`src/rtl/fetch_stage_if.sv`:
```
// Fetch-stage bus: decode-side control, instruction-memory handshake and held-instruction outputs.
// The master modport is the fetch stage itself; the slave modport is its environment.
interface fetch_stage_if;
  logic        Stall;
  logic        Flush;
  logic [63:0] BranchTarget;
  logic        IMemReq;
  logic [63:0] IMemAddr;
  logic [31:0] IMemRdata;
  logic        IMemAck;
  logic [63:0] IF_PC;
  logic [31:0] IF_Instr;
  logic [6:0]  OPCode;
  logic [3:0]  Funct;
  logic        IF_Valid;

  modport master (
    input  Stall, Flush, BranchTarget, IMemRdata, IMemAck,
    output IMemReq, IMemAddr, IF_PC, IF_Instr, OPCode, Funct, IF_Valid
  );

  modport slave (
    output Stall, Flush, BranchTarget, IMemRdata, IMemAck,
    input  IMemReq, IMemAddr, IF_PC, IF_Instr, OPCode, Funct, IF_Valid
  );
endinterface

```
`src/rtl/fetch_stage.sv`:
```
// Instruction fetch with a one-entry skid; an ack at edge N is visible after edge N (1 cycle).
// Stall freezes a live output; an ack that cannot land goes to the skid and requests pause (HOLD).
module fetch_stage (
  input  logic          clk,
  input  logic          reset,
  fetch_stage_if.master bus
);

  typedef enum logic [1:0] {BOOT, REQ, HOLD} state_t;

  state_t      state;
  logic [63:0] pc;
  logic [31:0] skid_instr;
  logic [63:0] skid_pc;
  logic [63:0] if_pc;
  logic [31:0] if_instr;
  logic        if_valid;
  logic        imem_req;
  logic        out_free;

  assign out_free     = !if_valid || !bus.Stall;

  assign bus.IMemReq  = imem_req;
  assign bus.IMemAddr = pc;
  assign bus.IF_PC    = if_pc;
  assign bus.IF_Instr = if_instr;
  assign bus.IF_Valid = if_valid;
  assign bus.OPCode   = if_instr[6:0];
  assign bus.Funct    = {if_instr[30], if_instr[14:12]};

  always_ff @(posedge clk or negedge reset) begin
    if (!reset) begin
      state      <= BOOT;
      pc         <= '0;
      skid_instr <= '0;
      skid_pc    <= '0;
      if_pc      <= '0;
      if_instr   <= '0;
      if_valid   <= 1'b0;
      imem_req   <= 1'b0;
    end else begin
      case (state)
        BOOT: begin
          if (bus.Flush) pc <= bus.BranchTarget;
          state    <= REQ;
          imem_req <= 1'b1;
        end

        REQ: begin
          if (bus.Flush) begin
            pc       <= bus.BranchTarget;
            if_valid <= 1'b0;
          end else if (bus.IMemAck) begin
            pc <= pc + 64'd4;
            if (out_free) begin
              if_instr <= bus.IMemRdata;
              if_pc    <= pc;
              if_valid <= 1'b1;
            end else begin
              // Decode is stalled on a live instruction: park the word and pause requests.
              skid_instr <= bus.IMemRdata;
              skid_pc    <= pc;
              state      <= HOLD;
              imem_req   <= 1'b0;
            end
          end else if (!bus.Stall) begin
            if_valid <= 1'b0;
          end
        end

        HOLD: begin
          if (bus.Flush) begin
            pc         <= bus.BranchTarget;
            if_valid   <= 1'b0;
            skid_instr <= '0;
            skid_pc    <= '0;
            state      <= REQ;
            imem_req   <= 1'b1;
          end else if (!bus.Stall) begin
            if_instr <= skid_instr;
            if_pc    <= skid_pc;
            if_valid <= 1'b1;
            state    <= REQ;
            imem_req <= 1'b1;
          end
        end

        default: begin
          state    <= BOOT;
          imem_req <= 1'b0;
        end
      endcase
    end
  end

endmodule

```
`src/flat_wrapper.sv`:
```
// flat-port wrapper written by rule: the top's interface ports become plain ports
module fetch_stage_flat 
  (clk, reset, bus_Stall, bus_Flush, bus_BranchTarget, bus_IMemRdata, bus_IMemAck, bus_IMemReq, bus_IMemAddr, bus_IF_PC, bus_IF_Instr, bus_OPCode, bus_Funct, bus_IF_Valid);
  fetch_stage_if bus_i ();
  input  logic clk;
  input  logic reset;
  input wire logic [$bits(bus_i.Stall)-1:0] bus_Stall;
  input wire logic [$bits(bus_i.Flush)-1:0] bus_Flush;
  input wire logic [$bits(bus_i.BranchTarget)-1:0] bus_BranchTarget;
  input wire logic [$bits(bus_i.IMemRdata)-1:0] bus_IMemRdata;
  input wire logic [$bits(bus_i.IMemAck)-1:0] bus_IMemAck;
  output wire logic [$bits(bus_i.IMemReq)-1:0] bus_IMemReq;
  output wire logic [$bits(bus_i.IMemAddr)-1:0] bus_IMemAddr;
  output wire logic [$bits(bus_i.IF_PC)-1:0] bus_IF_PC;
  output wire logic [$bits(bus_i.IF_Instr)-1:0] bus_IF_Instr;
  output wire logic [$bits(bus_i.OPCode)-1:0] bus_OPCode;
  output wire logic [$bits(bus_i.Funct)-1:0] bus_Funct;
  output wire logic [$bits(bus_i.IF_Valid)-1:0] bus_IF_Valid;
  assign bus_i.Stall = bus_Stall;
  assign bus_i.Flush = bus_Flush;
  assign bus_i.BranchTarget = bus_BranchTarget;
  assign bus_i.IMemRdata = bus_IMemRdata;
  assign bus_i.IMemAck = bus_IMemAck;
  assign bus_IMemReq = bus_i.IMemReq;
  assign bus_IMemAddr = bus_i.IMemAddr;
  assign bus_IF_PC = bus_i.IF_PC;
  assign bus_IF_Instr = bus_i.IF_Instr;
  assign bus_OPCode = bus_i.OPCode;
  assign bus_Funct = bus_i.Funct;
  assign bus_IF_Valid = bus_i.IF_Valid;
  fetch_stage u_core (.clk(clk), .reset(reset), .bus(bus_i));
endmodule
```
`config.mk`:
```
export PLATFORM = ihp-sg13g2
export DESIGN_NAME = fetch_stage_flat
export DESIGN_NICKNAME = d
export VERILOG_FILES = /design/src/rtl/fetch_stage_if.sv /design/src/rtl/fetch_stage.sv /design/src/flat_wrapper.sv
export SDC_FILE = /design/constraint.sdc
export NUM_CORES = 1
export LEC_CHECK = 0
export BUFFER_PORTS_ARGS = -buffer_cell sg13g2_buf_2
export CORE_ASPECT_RATIO = 1.75
export CORE_MARGIN = 17
export CORE_UTILIZATION = 50
export DETAILED_ROUTE_END_ITERATION = 6
export PLACE_DENSITY = 0.82
export SETUP_SLACK_MARGIN = 0.02
export SYNTH_ARGS = -nofsm -noshare
export SYNTH_HDL_FRONTEND = slang
export SYNTH_SLANG_ARGS = --single-unit
export TNS_END_PERCENT = 1
```
`constraint.sdc`:
```
create_clock -name clk -period 2.6 [get_ports clk]
set_input_delay 0.13 -clock clk [delete_from_list [all_inputs] [get_ports clk]]
set_output_delay 0.13 -clock clk [all_outputs]
set_load 0.1 [all_outputs]
```
==> results of run 1 <==
[registers in the layout, summed over array words and instances (netlist names)]
name	cells
u_core.bus.IF_PC	64
u_core.skid_pc	64
u_core.bus.IF_Instr	32
u_core.state	2
u_core.skid_instr	32
u_core.bus.IF_Valid	1
u_core.bus.IMemAddr	64
[worst max-delay path: stages (launching register included)]
cell,delay [ns]
sg13g2_dfrbpq_1,0.21
sg13g2_buf_1,0.16
sg13g2_and4_2,0.24
sg13g2_nand4_1,0.34
sg13g2_nor4_2,0.34
sg13g2_buf_1,0.24
sg13g2_buf_1,0.16
sg13g2_mux2_2,0.19
sg13g2_nand4_1,0.05
[through the flow]
stage / area (um2) / setup WS (ns)
finish: 28870 / 0.5482
detailed placement: 26600 / 0.5891
CTS: 28870 / 0.5737
global route: 28870 / 0.4474
global placement: 26600 / 0.6824
floorplan: 23990 / 0.7623
[how the worst min path moves through the flow]
stage / from / endpoint / cells after the start
floorplan: reset / u_core.bus.IF_Instr[0] / 0
global placement: u_core.skid_instr[20] / u_core.skid_instr[20] / 2
detailed placement: u_core.skid_instr[18] / u_core.skid_instr[18] / 2
CTS: bus_IMemRdata[7] / u_core.skid_instr[7] / 3
global route: bus_BranchTarget[1] / u_core.bus.IMemAddr[1] / 2
finish: bus_IMemRdata[7] / u_core.skid_instr[7] / 3
[power groups by stage]
| stage | Clock [mW] | Sequential [mW] | Combinational, mW |
|---|---|---|---|
| after CTS | 4.07 | 7.40 | 4.33 |
| after global routing | 4.22 | 7.50 | 4.55 |
| after global placement | 0 | 7.37 | 4.23 |
| final | 4.05 | 7.39 | 4.32 |
| after floorplan | 0 | 9.42 | 1.29 |
| after detailed placement | 0 | 7.42 | 4.31 |
[logic make-up after synthesis]
kind of cell           Yosys count  share of synthesized area, %
AO/OA/AOI/OAI                  322                         12.98
multiplexers                   101                         7.646
buffers and inverters          268                         8.153
AND/OR/NAND/NOR                494                         18.33
flip-flops                     259                         52.89
[synthesized netlist by cell type]
master           instances
sg13g2_a221oi_1         24
sg13g2_o21ai_1         243
sg13g2_nor3_2            1
sg13g2_nor3_1           29
sg13g2_and4_2            2
sg13g2_mux2_1          100
sg13g2_nand3_1          36
sg13g2_or3_1             2
sg13g2_a22oi_1          23
sg13g2_or2_1             5
sg13g2_nor2_2            1
sg13g2_dfrbpq_1        259
sg13g2_nor2_1           44
sg13g2_a21oi_1          26
sg13g2_and3_2            1
sg13g2_and4_1           24
sg13g2_nor4_1           13
sg13g2_nor2b_1           3
sg13g2_or4_1             8
sg13g2_nand2b_1         13
sg13g2_buf_8             6
sg13g2_buf_2            29
sg13g2_buf_16            1
sg13g2_inv_1           118
sg13g2_mux2_2            1
sg13g2_nand2_1         223
sg13g2_buf_4             5
sg13g2_nor4_2            2
sg13g2_nand3b_1          7
sg13g2_and3_1           11
sg13g2_and2_1           26
sg13g2_a21o_1            6
sg13g2_nand4_1          43
sg13g2_buf_1           109
[routing by layer]
| metal | wire (um) | part of all wire (%) | vias up | GRT usage [%] |
|---|---|---|---|---|
| Metal5 | 9 | 0.016 | - | 0 |
| Metal2 | 28830 | 51 | 5674 | 29.71 |
| Metal1 | - | - | 5894 | - |
| Metal4 | 4133 | 7.4 | 4 | 1.175 |
| Metal3 | 23160 | 41 | 502 | 15.97 |
[area by class of cell]
type	instances	area, um2
Multi-Input combinational cell	917	9348
Sequential cell	259	12690
Clock buffer	50	2268
Timing Repair Buffer	467	3923
Inverter	118	642.3
Fill cell	2340	18570
==> flow_metrics.py, run 1 <==
metrics = {
    "outcome": {
        "outcome": "finished, final reports clean",
    },
    "layout": {
        "insertedDiodeCount": 0,
        "flow.area_growth_from_synthesis_pct": 20.33,
        "final_util_pct": 60.86,
        "most_used_cells_in_the_layout_excluding_fill_and_tap_cells": "285 x sg13g2_buf_2, 259 x sg13g2_dfrbpq_1, 243 x sg13g2_o21ai_1, 223 x sg13g2_nand2_1, 181 x sg13g2_buf_1",
        "final_cells": 1811,
        "drive_above_1_share_pct": 19.00,
        "layout_commonest_cell": "sg13g2_buf_2",
        "nNetsFinal": 1906,
    },
    "setup_path": {
        "worstReg2RegStart": "u_core.bus.IMemAddr[2]",
        "worstRegToRegCells": 8,
        "worst_ep_arrival_time_ns": 2.19,
        "crit_start": "u_core.bus.IMemAddr[2]",
        "element_type_at_the_critical_path_start": "register",
        "reg2reg_to": "u_core.bus.IMemAddr[63]",
        "worst_ep_required_time_ns": 2.74,
        "critPathMaxFanout": 7,
        "end_kind": "register",
        "critical_path_class": "reg2reg",
        "timing.reg2reg.setup_slack_ns": 0.55,
        "crit_end": "u_core.bus.IMemAddr[63]",
    },
    "logic_synthesis": {
        "synth_top_cells_by_area": "sg13g2_dfrbpq_1 53%, sg13g2_o21ai_1 9.2%, sg13g2_mux2_1 7.6%, sg13g2_nand2_1 6.7%, sg13g2_buf_1 3.3%",
        "yosys_warnings": 1,
        "syn_area_per_cell_um2": 16.61,
        "yosys.area.top_type": "sg13g2_dfrbpq_1",
        "synth.distinct_cells": 34,
        "synth_nets": 1545,
        "synth.ff_latch_count": 259,
        "synth_seq_area_share_pct": 52.89,
        "synthesis.instances": 1444,
        "synthesis.area_mm2": 0.02399,
        "netlist.area_leader.share_pct": 52.89,
    },
    "routing": {
        "drt_pass1_iterations": 5,
        "detail-route-antenna-nets": 0,
        "detail_route.drc_violations": 0,
        "route.detailed.vias_per_inst": 6.667,
        "average_detailed_routed_wire_length_per_instance_um": 31.00,
        "finalWirelength_um": 56140,
        "first_iter_violations": 983,
        "via_count": 12074,
    },
    "grt": {
        "grt.overflow.total": 0,
        "globalRouteTotalUtil_pct": 11.32,
        "grt_first_pass_wirelength_um": 84530,
        "number_of_global_route_vias_before_repair": 11631,
        "initial_antenna_violation_count": 0,
        "grt_max_degree": 9,
    },
    "cts": {
        "worstSkewPairLatency_ns": 0.26,
        "cts_resized": 0,
        "cts_buffer_depth": 3,
        "path_clk_slew_ns": 0.03,
        "clock_sink_count": 259,
        "cts_buffers": 42,
        "cts_hold_buf": 0,
        "cts_tree": "done",
        "cts_setup_buffers": 0,
        "cts_htree_levels": 3,
        "clockRootBuffer": "sg13g2_buf_16",
    },
    "place": {
        "place.detailed.hpwl_um": 44300,
        "port_buffers": 273,
        "global_placement_routability_congestion": 0.5382,
        "number_of_cells_after_detailed_placement": 1761,
    },
    "power_and_ir_drop": {
        "p_seq_share_pct": 46.9,
        "irDropWorstVdd_uv": 6255,
        "power.leakage_nw": 1383,
        "p_switching_mw": 5.089,
        "pnr_total_power_mw": 15.76,
        "proportion_of_power_drawn_by_combinational_gates_pct": 27.4,
        "p_per_area_mw_per_mm2": 545.8,
        "clockPowerShare_pct": 25.7,
        "internal_power_mw": 10.67,
        "power.share.switching_pct": 32.30,
    },
    "floorplan": {
        "io_pins": 274,
        "die_height_um": 323.8,
        "placeable_area_mm2": 0.04744,
        "fp.dieW_um": 199.6,
        "floorplan.tapcells": 0,
        "dieArea_mm2": 0.06462,
        "rows": 76,
        "initial_core_util_pct": 50.58,
    },
    "timing": {
        "maxClockFrequency_ghz": 0.4874,
        "final-max-slew-violation-count": 0,
        "final.period_utilization_pct": 78.92,
        "grt_setup_unrepaired": "no",
        "tightest_slew_ns": 0.4415,
        "fin_worst_hold_slack_ns": 0.05825,
        "relSlewSlack_pct": 82.39,
        "report.final.setup_viol": 0,
        "finalWorstPathRequiredPeriod_ns": 2.052,
        "hold_violations": 0,
        "final.setup_skew_ns": 0.005699,
        "timing.setup.tns_ns": 0,
        "drv_fanout": 0,
    },
    "min_path": {
        "hold_path_class": "in2reg",
    },
    "job": {
        "drv.max_cap_violation_count": 0,
    },
}
Power figures use the tool's default switching activity.
==> inputs of run 2 (changes only) <==
PLACE_DENSITY = 0.85   (was 0.82)
clock period = 1.8 ns   (was 2.6 ns; I/O delays follow)
==> run 2 against run 1 <==
  * Sequential cell count unchanged
  * Non-clock buffer count up 49
  * Clock-buffer cell count unchanged
  * Via count up 3.9%
  * Maximum frequency up 20%
  * Wire length up 7.5%
  * Critical path type unchanged
  * Largest power group unchanged
==> flow_metrics.py, run 2 (synthesis results as in run 1) <==
metrics = {
    "place": {
        "place.detailed.hpwl_um": 45400,
        "placed_area_mm2": 0.02693,
        "global_placement_routability_congestion": 0.5252,
        "port_buffers": 273,
    },
    "grt": {
        "grt_max_degree": 9,
        "globalRouteTotalUtil_pct": 12.17,
        "grt_first_pass_wirelength_um": 90280,
        "grt.overflow.total": 0,
        "initial_antenna_violation_count": 0,
        "number_of_global_route_vias_before_repair": 12146,
    },
    "layout": {
        "drive_above_1_share_pct": 20.27,
        "flow.area_growth_from_synthesis_pct": 23.13,
        "most_used_cells_in_the_layout_excluding_fill_and_tap_cells": "302 x sg13g2_buf_2, 251 x sg13g2_dfrbpq_1, 243 x sg13g2_o21ai_1, 223 x sg13g2_nand2_1, 187 x sg13g2_buf_1",
        "final_util_pct": 62.27,
        "nNetsFinal": 1955,
        "postLayoutCellArea_mm2": 0.02954,
        "layout_commonest_cell": "sg13g2_buf_2",
        "insertedDiodeCount": 0,
        "fillers": 2298,
    },
    "power_and_ir_drop": {
        "pnr_total_power_mw": 22.98,
        "p_per_area_mw_per_mm2": 778.0,
        "clockPowerShare_pct": 25.6,
        "p_seq_share_pct": 46.5,
        "proportion_of_power_drawn_by_combinational_gates_pct": 27.9,
        "p_switching_mw": 7.511,
        "irDropWorstVdd_uv": 13200,
        "power.leakage_nw": 1353,
        "internal_power_mw": 15.47,
        "power.share.switching_pct": 32.68,
    },
    "timing": {
        "finalWorstPathRequiredPeriod_ns": 1.714,
        "drv_fanout": 0,
        "final.period_utilization_pct": 95.24,
        "report.final.setup_viol": 0,
        "final-max-slew-violation-count": 0,
        "timing.setup.tns_ns": 0,
        "final.setup_skew_ns": 0.007329,
        "hold_violations": 0,
        "grt_setup_unrepaired": "yes",
        "fin_worst_hold_slack_ns": 0.03294,
        "tightest_slew_ns": 0.3893,
        "relSlewSlack_pct": 84.48,
        "maxClockFrequency_ghz": 0.5833,
    },
    "setup_path": {
        "end_kind": "register",
        "worstPathBufferInverterCount": 0,
        "worst_ep_arrival_time_ns": 1.84,
        "critPathSlowestCell": "sg13g2_nand4_1",
        "critical_path_class": "reg2reg",
        "cells_along_the_critical_path": "and3_1, nand4_1, nor3_2, nand4_1, a221oi_1",
        "cp_common_cell": "sg13g2_nand4_1",
        "cp_slowest_stage_delay_ns": 0.38,
        "element_type_at_the_critical_path_start": "register",
        "worst_ep_required_time_ns": 1.93,
        "critical_path.top_delay_family": "simple AND/OR/NAND/NOR gates",
        "timing.reg2reg.setup_slack_ns": 0.09,
        "critPathMaxFanout": 8,
    },
    "floorplan": {
        "initial_core_util_pct": 50.58,
        "rows": 76,
        "placeable_area_mm2": 0.04744,
        "floorplan.tapcells": 0,
        "io_pins": 274,
        "dieArea_mm2": 0.06462,
        "fp.dieW_um": 199.6,
        "die_height_um": 323.8,
    },
    "cts": {
        "worstSkewPairLatency_ns": 0.27,
        "clockRootBuffer": "sg13g2_buf_16",
        "clock_sink_count": 259,
        "cts_buffers": 42,
        "cts_tree": "done",
        "cts_buffer_depth": 3,
        "cts_htree_levels": 3,
        "path_clk_slew_ns": 0.03,
    },
    "routing": {
        "finalWirelength_um": 60370,
        "route.detailed.vias_per_inst": 6.746,
        "first_iter_violations": 1203,
        "dr_wl_metal4_um": 4583,
        "detail-route-antenna-nets": 0,
        "detail_route.drc_violations": 0,
        "metal2_length_um": 31640,
        "route.metal3.wl_um": 24060,
        "average_detailed_routed_wire_length_per_instance_um": 32.46,
        "via_count": 12548,
        "drt_pass1_iterations": 5,
    },
    "min_path": {
        "hold_path_class": "in2reg",
    },
    "job": {
        "drv.max_cap_violation_count": 0,
    },
    "outcome": {
        "outcome": "finished, final reports clean",
    },
}
-- run 2: changes by cell type in the layout (fill, tap and decap cells not counted) --
| cell | delta |
|---|---|
| sg13g2_buf_2 | +17 |
| sg13g2_buf_1 | +6 |
| sg13g2_dlygate4sd3_1 | +19 |
| sg13g2_nor4_1 | -1 |
| sg13g2_nor4_2 | +1 |
| sg13g2_dfrbpq_2 | +8 |
| sg13g2_buf_4 | +3 |
| sg13g2_buf_8 | +4 |
| sg13g2_dfrbpq_1 | -8 |
-- run 2: path summary, 6_finish.rpt --
path,startpoint,end,depth (start not counted)
setup / recovery,u_core.bus.IMemAddr[17],u_core.bus.IMemAddr[45],5
max in group asynchronous,reset,u_core.skid_pc[29],4
setup reg to reg,u_core.bus.IMemAddr[17],u_core.bus.IMemAddr[45],5
hold reg to reg,u_core.skid_pc[44],u_core.skid_pc[44],2
min in group asynchronous,reset,u_core.bus.IF_PC[9],1
hold / removal,bus_IMemRdata[22],u_core.skid_instr[22],3
-- run 2: worst reg2reg max path, delay by kind of cell, from the launching register on --
family | cells | stage delay (ns)
compound gates | 1 | 0.15
flops | 1 | 0.24
simple gates | 4 | 1.17
-- run 2: power by group through the flow --
stage	clock network, mW	registers [mW]	logic [mW]
after floorplan	0	13.6	1.86
after global placement	0	10.6	6.20
after detailed placement	0	10.7	6.30
after CTS	5.90	10.7	6.39
after global routing	6.11	10.8	6.73
final	5.88	10.7	6.41
-- run 2: cell type report --
class	instances	area [um2]	area share, %
clock buffers	50	2268	7.678
multi-input cells	917	9359	31.68
repair buffers	516	4569	15.47
inverters	118	642.3	2.174
flip-flops and latches	259	12700	43.00
-- run 2: per-layer routing --
layer | global-route usage (%) | vias up | share of wire (%)
Metal5 | 0 | - | 0.14
Metal4 | 0.8474 | 10 | 7.6
Metal3 | 16.53 | 589 | 40
Metal2 | 33.16 | 5971 | 52
Metal1 | - | 5978 | -
-- run 2: per-stage QoR --
| stage | cells | setup slack, ns |
|---|---|---|
| global placement | 1788 | 0.1210 |
| global route | 1860 | 0.004367 |
| finish | 1860 | 0.08575 |
| detailed placement | 1788 | 0.1029 |
| floorplan | 1444 | 0.01639 |
| CTS | 1855 | 0.07872 |
-- run 2: repair_timing --
action	4_1_cts	5_1_grt
endpoints found under the setup margin	0	8
setup buffers	0	3
hold buffers	17	2
gates resized for setup	0	1
endpoints found under the hold margin	17	2
==> inputs of run 3 (changes only) <==
BUFFER_PORTS_ARGS = -buffer_cell sg13g2_buf_1   (was -buffer_cell sg13g2_buf_2)
==> run 3 against run 2 <==
  * Hold slack got worse by 0.0077 ns
  * Highest routed layer unchanged
  * Wire length decreased by 1.9%
  * Maximum frequency increased by 2.1%
  * Sequential share of layout area increased by 0.66 points
  * First-iteration DRC count increased by 0.58%
  * Global-route usage decreased by 0.22 points
  * Combinational power decreased by 4.7%
  * Critical path type unchanged
  * Clock skew decreased by 0.0015 ns
  * Critical endpoint is now u_core.bus.IMemAddr[50]
==> flow_metrics.py, run 3 (synthesis results as in run 1) <==
metrics = {
    "routing": {
        "route.detailed.vias_per_inst": 6.756,
        "drt_pass1_iterations": 5,
        "via_count": 12648,
        "detail-route-antenna-nets": 0,
        "first_iter_violations": 1210,
        "average_detailed_routed_wire_length_per_instance_um": 31.63,
        "finalWirelength_um": 59200,
        "detail_route.drc_violations": 0,
    },
    "power_and_ir_drop": {
        "p_per_area_mw_per_mm2": 779.2,
        "pnr_total_power_mw": 22.67,
        "power.leakage_nw": 1365,
        "irDropWorstVdd_uv": 8381,
    },
    "setup_path": {
        "element_type_at_the_critical_path_start": "register",
        "critPathSlowestCell": "sg13g2_nor4_2",
        "cp_slowest_stage_delay_ns": 0.32,
        "worst_ep_arrival_time_ns": 1.79,
        "worst_ep_required_time_ns": 1.91,
        "cells_along_the_critical_path": "and4_2, nand4_1, buf_2, nor4_2, buf_2, nand4_1, a221oi_1",
        "end_kind": "register",
        "critPathMaxFanout": 7,
        "critical_path_class": "reg2reg",
    },
    "timing": {
        "tightest_slew_ns": 0.4858,
        "least_setup_slack_across_all_paths_after_layout_ns": 0.1208,
        "finalWorstPathRequiredPeriod_ns": 1.679,
        "final.setup_skew_ns": 0.005815,
        "final-max-slew-violation-count": 0,
        "maxClockFrequency_ghz": 0.5955,
        "relSlewSlack_pct": 80.62,
        "drv_fanout": 0,
        "report.final.setup_viol": 0,
        "grt_setup_unrepaired": "yes",
        "final.period_utilization_pct": 93.29,
        "hold_violations": 0,
    },
    "grt": {
        "grt_max_degree": 9,
        "number_of_global_route_vias_before_repair": 12052,
        "grt_first_pass_wirelength_um": 88500,
        "grt.overflow.total": 0,
        "initial_antenna_violation_count": 0,
        "globalRouteTotalUtil_pct": 11.94,
    },
    "cts": {
        "cts_htree_levels": 3,
        "clockRootBuffer": "sg13g2_buf_16",
        "worstSkewPairLatency_ns": 0.27,
        "cts_tree": "done",
        "cts_buffers": 42,
        "cts_setup_buffers": 0,
        "path_clk_slew_ns": 0.03,
        "clock_sink_count": 259,
        "cts_buffer_depth": 3,
    },
    "layout": {
        "layout_commonest_cell": "sg13g2_buf_1",
        "flow.area_growth_from_synthesis_pct": 21.29,
        "most_used_cells_in_the_layout_excluding_fill_and_tap_cells": "480 x sg13g2_buf_1, 250 x sg13g2_dfrbpq_1, 243 x sg13g2_o21ai_1, 223 x sg13g2_nand2_1, 118 x sg13g2_inv_1",
        "nNetsFinal": 1967,
        "insertedDiodeCount": 0,
        "drive_above_1_share_pct": 5.075,
    },
    "job": {
        "drv.max_cap_violation_count": 0,
    },
    "floorplan": {
        "fp.dieW_um": 199.6,
        "io_pins": 274,
        "rows": 76,
        "floorplan.tapcells": 0,
        "placeable_area_mm2": 0.04744,
        "initial_core_util_pct": 50.58,
        "dieArea_mm2": 0.06462,
        "die_height_um": 323.8,
    },
    "place": {
        "port_buffers": 273,
        "global_placement_routability_congestion": 0.5362,
        "place.detailed.hpwl_um": 45560,
        "preCtsSetupSlack_ns": 0.03023,
    },
    "outcome": {
        "outcome": "finished, final reports clean",
    },
    "min_path": {
        "hold_path_class": "in2reg",
    },
}
## run 3: path summary, 6_finish.rpt
path / start / endpoint / slack (ns) / cells after the start
max: u_core.bus.IMemAddr[4] / u_core.bus.IMemAddr[50] / 0.12 / 7
min: bus_BranchTarget[56] / u_core.bus.IMemAddr[56] / 0.03 / 3
max reg2reg: u_core.bus.IMemAddr[4] / u_core.bus.IMemAddr[50] / 0.12 / 7
min reg2reg: u_core.skid_pc[56] / u_core.skid_pc[56] / 0.28 / 2
max in group asynchronous: reset / u_core.skid_pc[39] / 0.95 / 4
min in group asynchronous: reset / u_core.bus.IF_PC[53] / 0.33 / 2
## run 3: metrics by stage
step            TNS, ns  cell area (um2)  hold WS (ns)  cells  util, %
6_report              0            29100       0.02524   1872    61.34
5_1_grt        -0.01130            29100      0.007701   1872    61.34
4_1_cts               0            29050     0.0002924   1870    61.25
3_5_place_dp          0            26480        0.2762   1801    55.81
3_3_place_gp          0            26470        0.2713   1800    55.80
2_1_floorplan         0            24010        0.1870   1444        -
## run 3: critical path, delay by kind of cell (launching register included)
family,cells,cell delay [ns]
flip-flops,1,0.23
AO/OA/AOI/OAI,1,0.17
AND/OR/NAND/NOR,4,0.82
buffers and inverters,2,0.31
## run 3: timing repair
| action | 4_1_cts | 5_1_grt |
|---|---|---|
| resized for setup | 0 | 2 |
| endpoints found under the setup margin | 0 | 5 |
| hold buffers | 19 | 2 |
| hold endpoints to repair | 19 | 2 |
## run 3: layer usage
layer / up-vias / global-route usage [%] / routed length, um
Metal5: - / 0 / 15
Metal4: 2 / 1.770 / 5626
Metal3: 696 / 16.12 / 23310
Metal2: 5951 / 31.75 / 30250
Metal1: 5999 / - / -
## run 3: final cells by class
cell class,count,area [um2]
inverter,118,642.3
clock buffer,50,2268
fill,2316,18340
timing repair buffer,528,4126
sequential,259,12700
multi-input combinational,917,9359
## run 3: report_power, final
| group | switching, mW | total [mW] | internal, mW |
|---|---|---|---|
| Clock | 1.84 | 5.88 | 4.03 |
| Combinational | 4.87 | 6.11 | 1.24 |
| Sequential | 0.732 | 10.7 | 9.95 |
| Total | 7.45 | 22.7 | 15.2 |
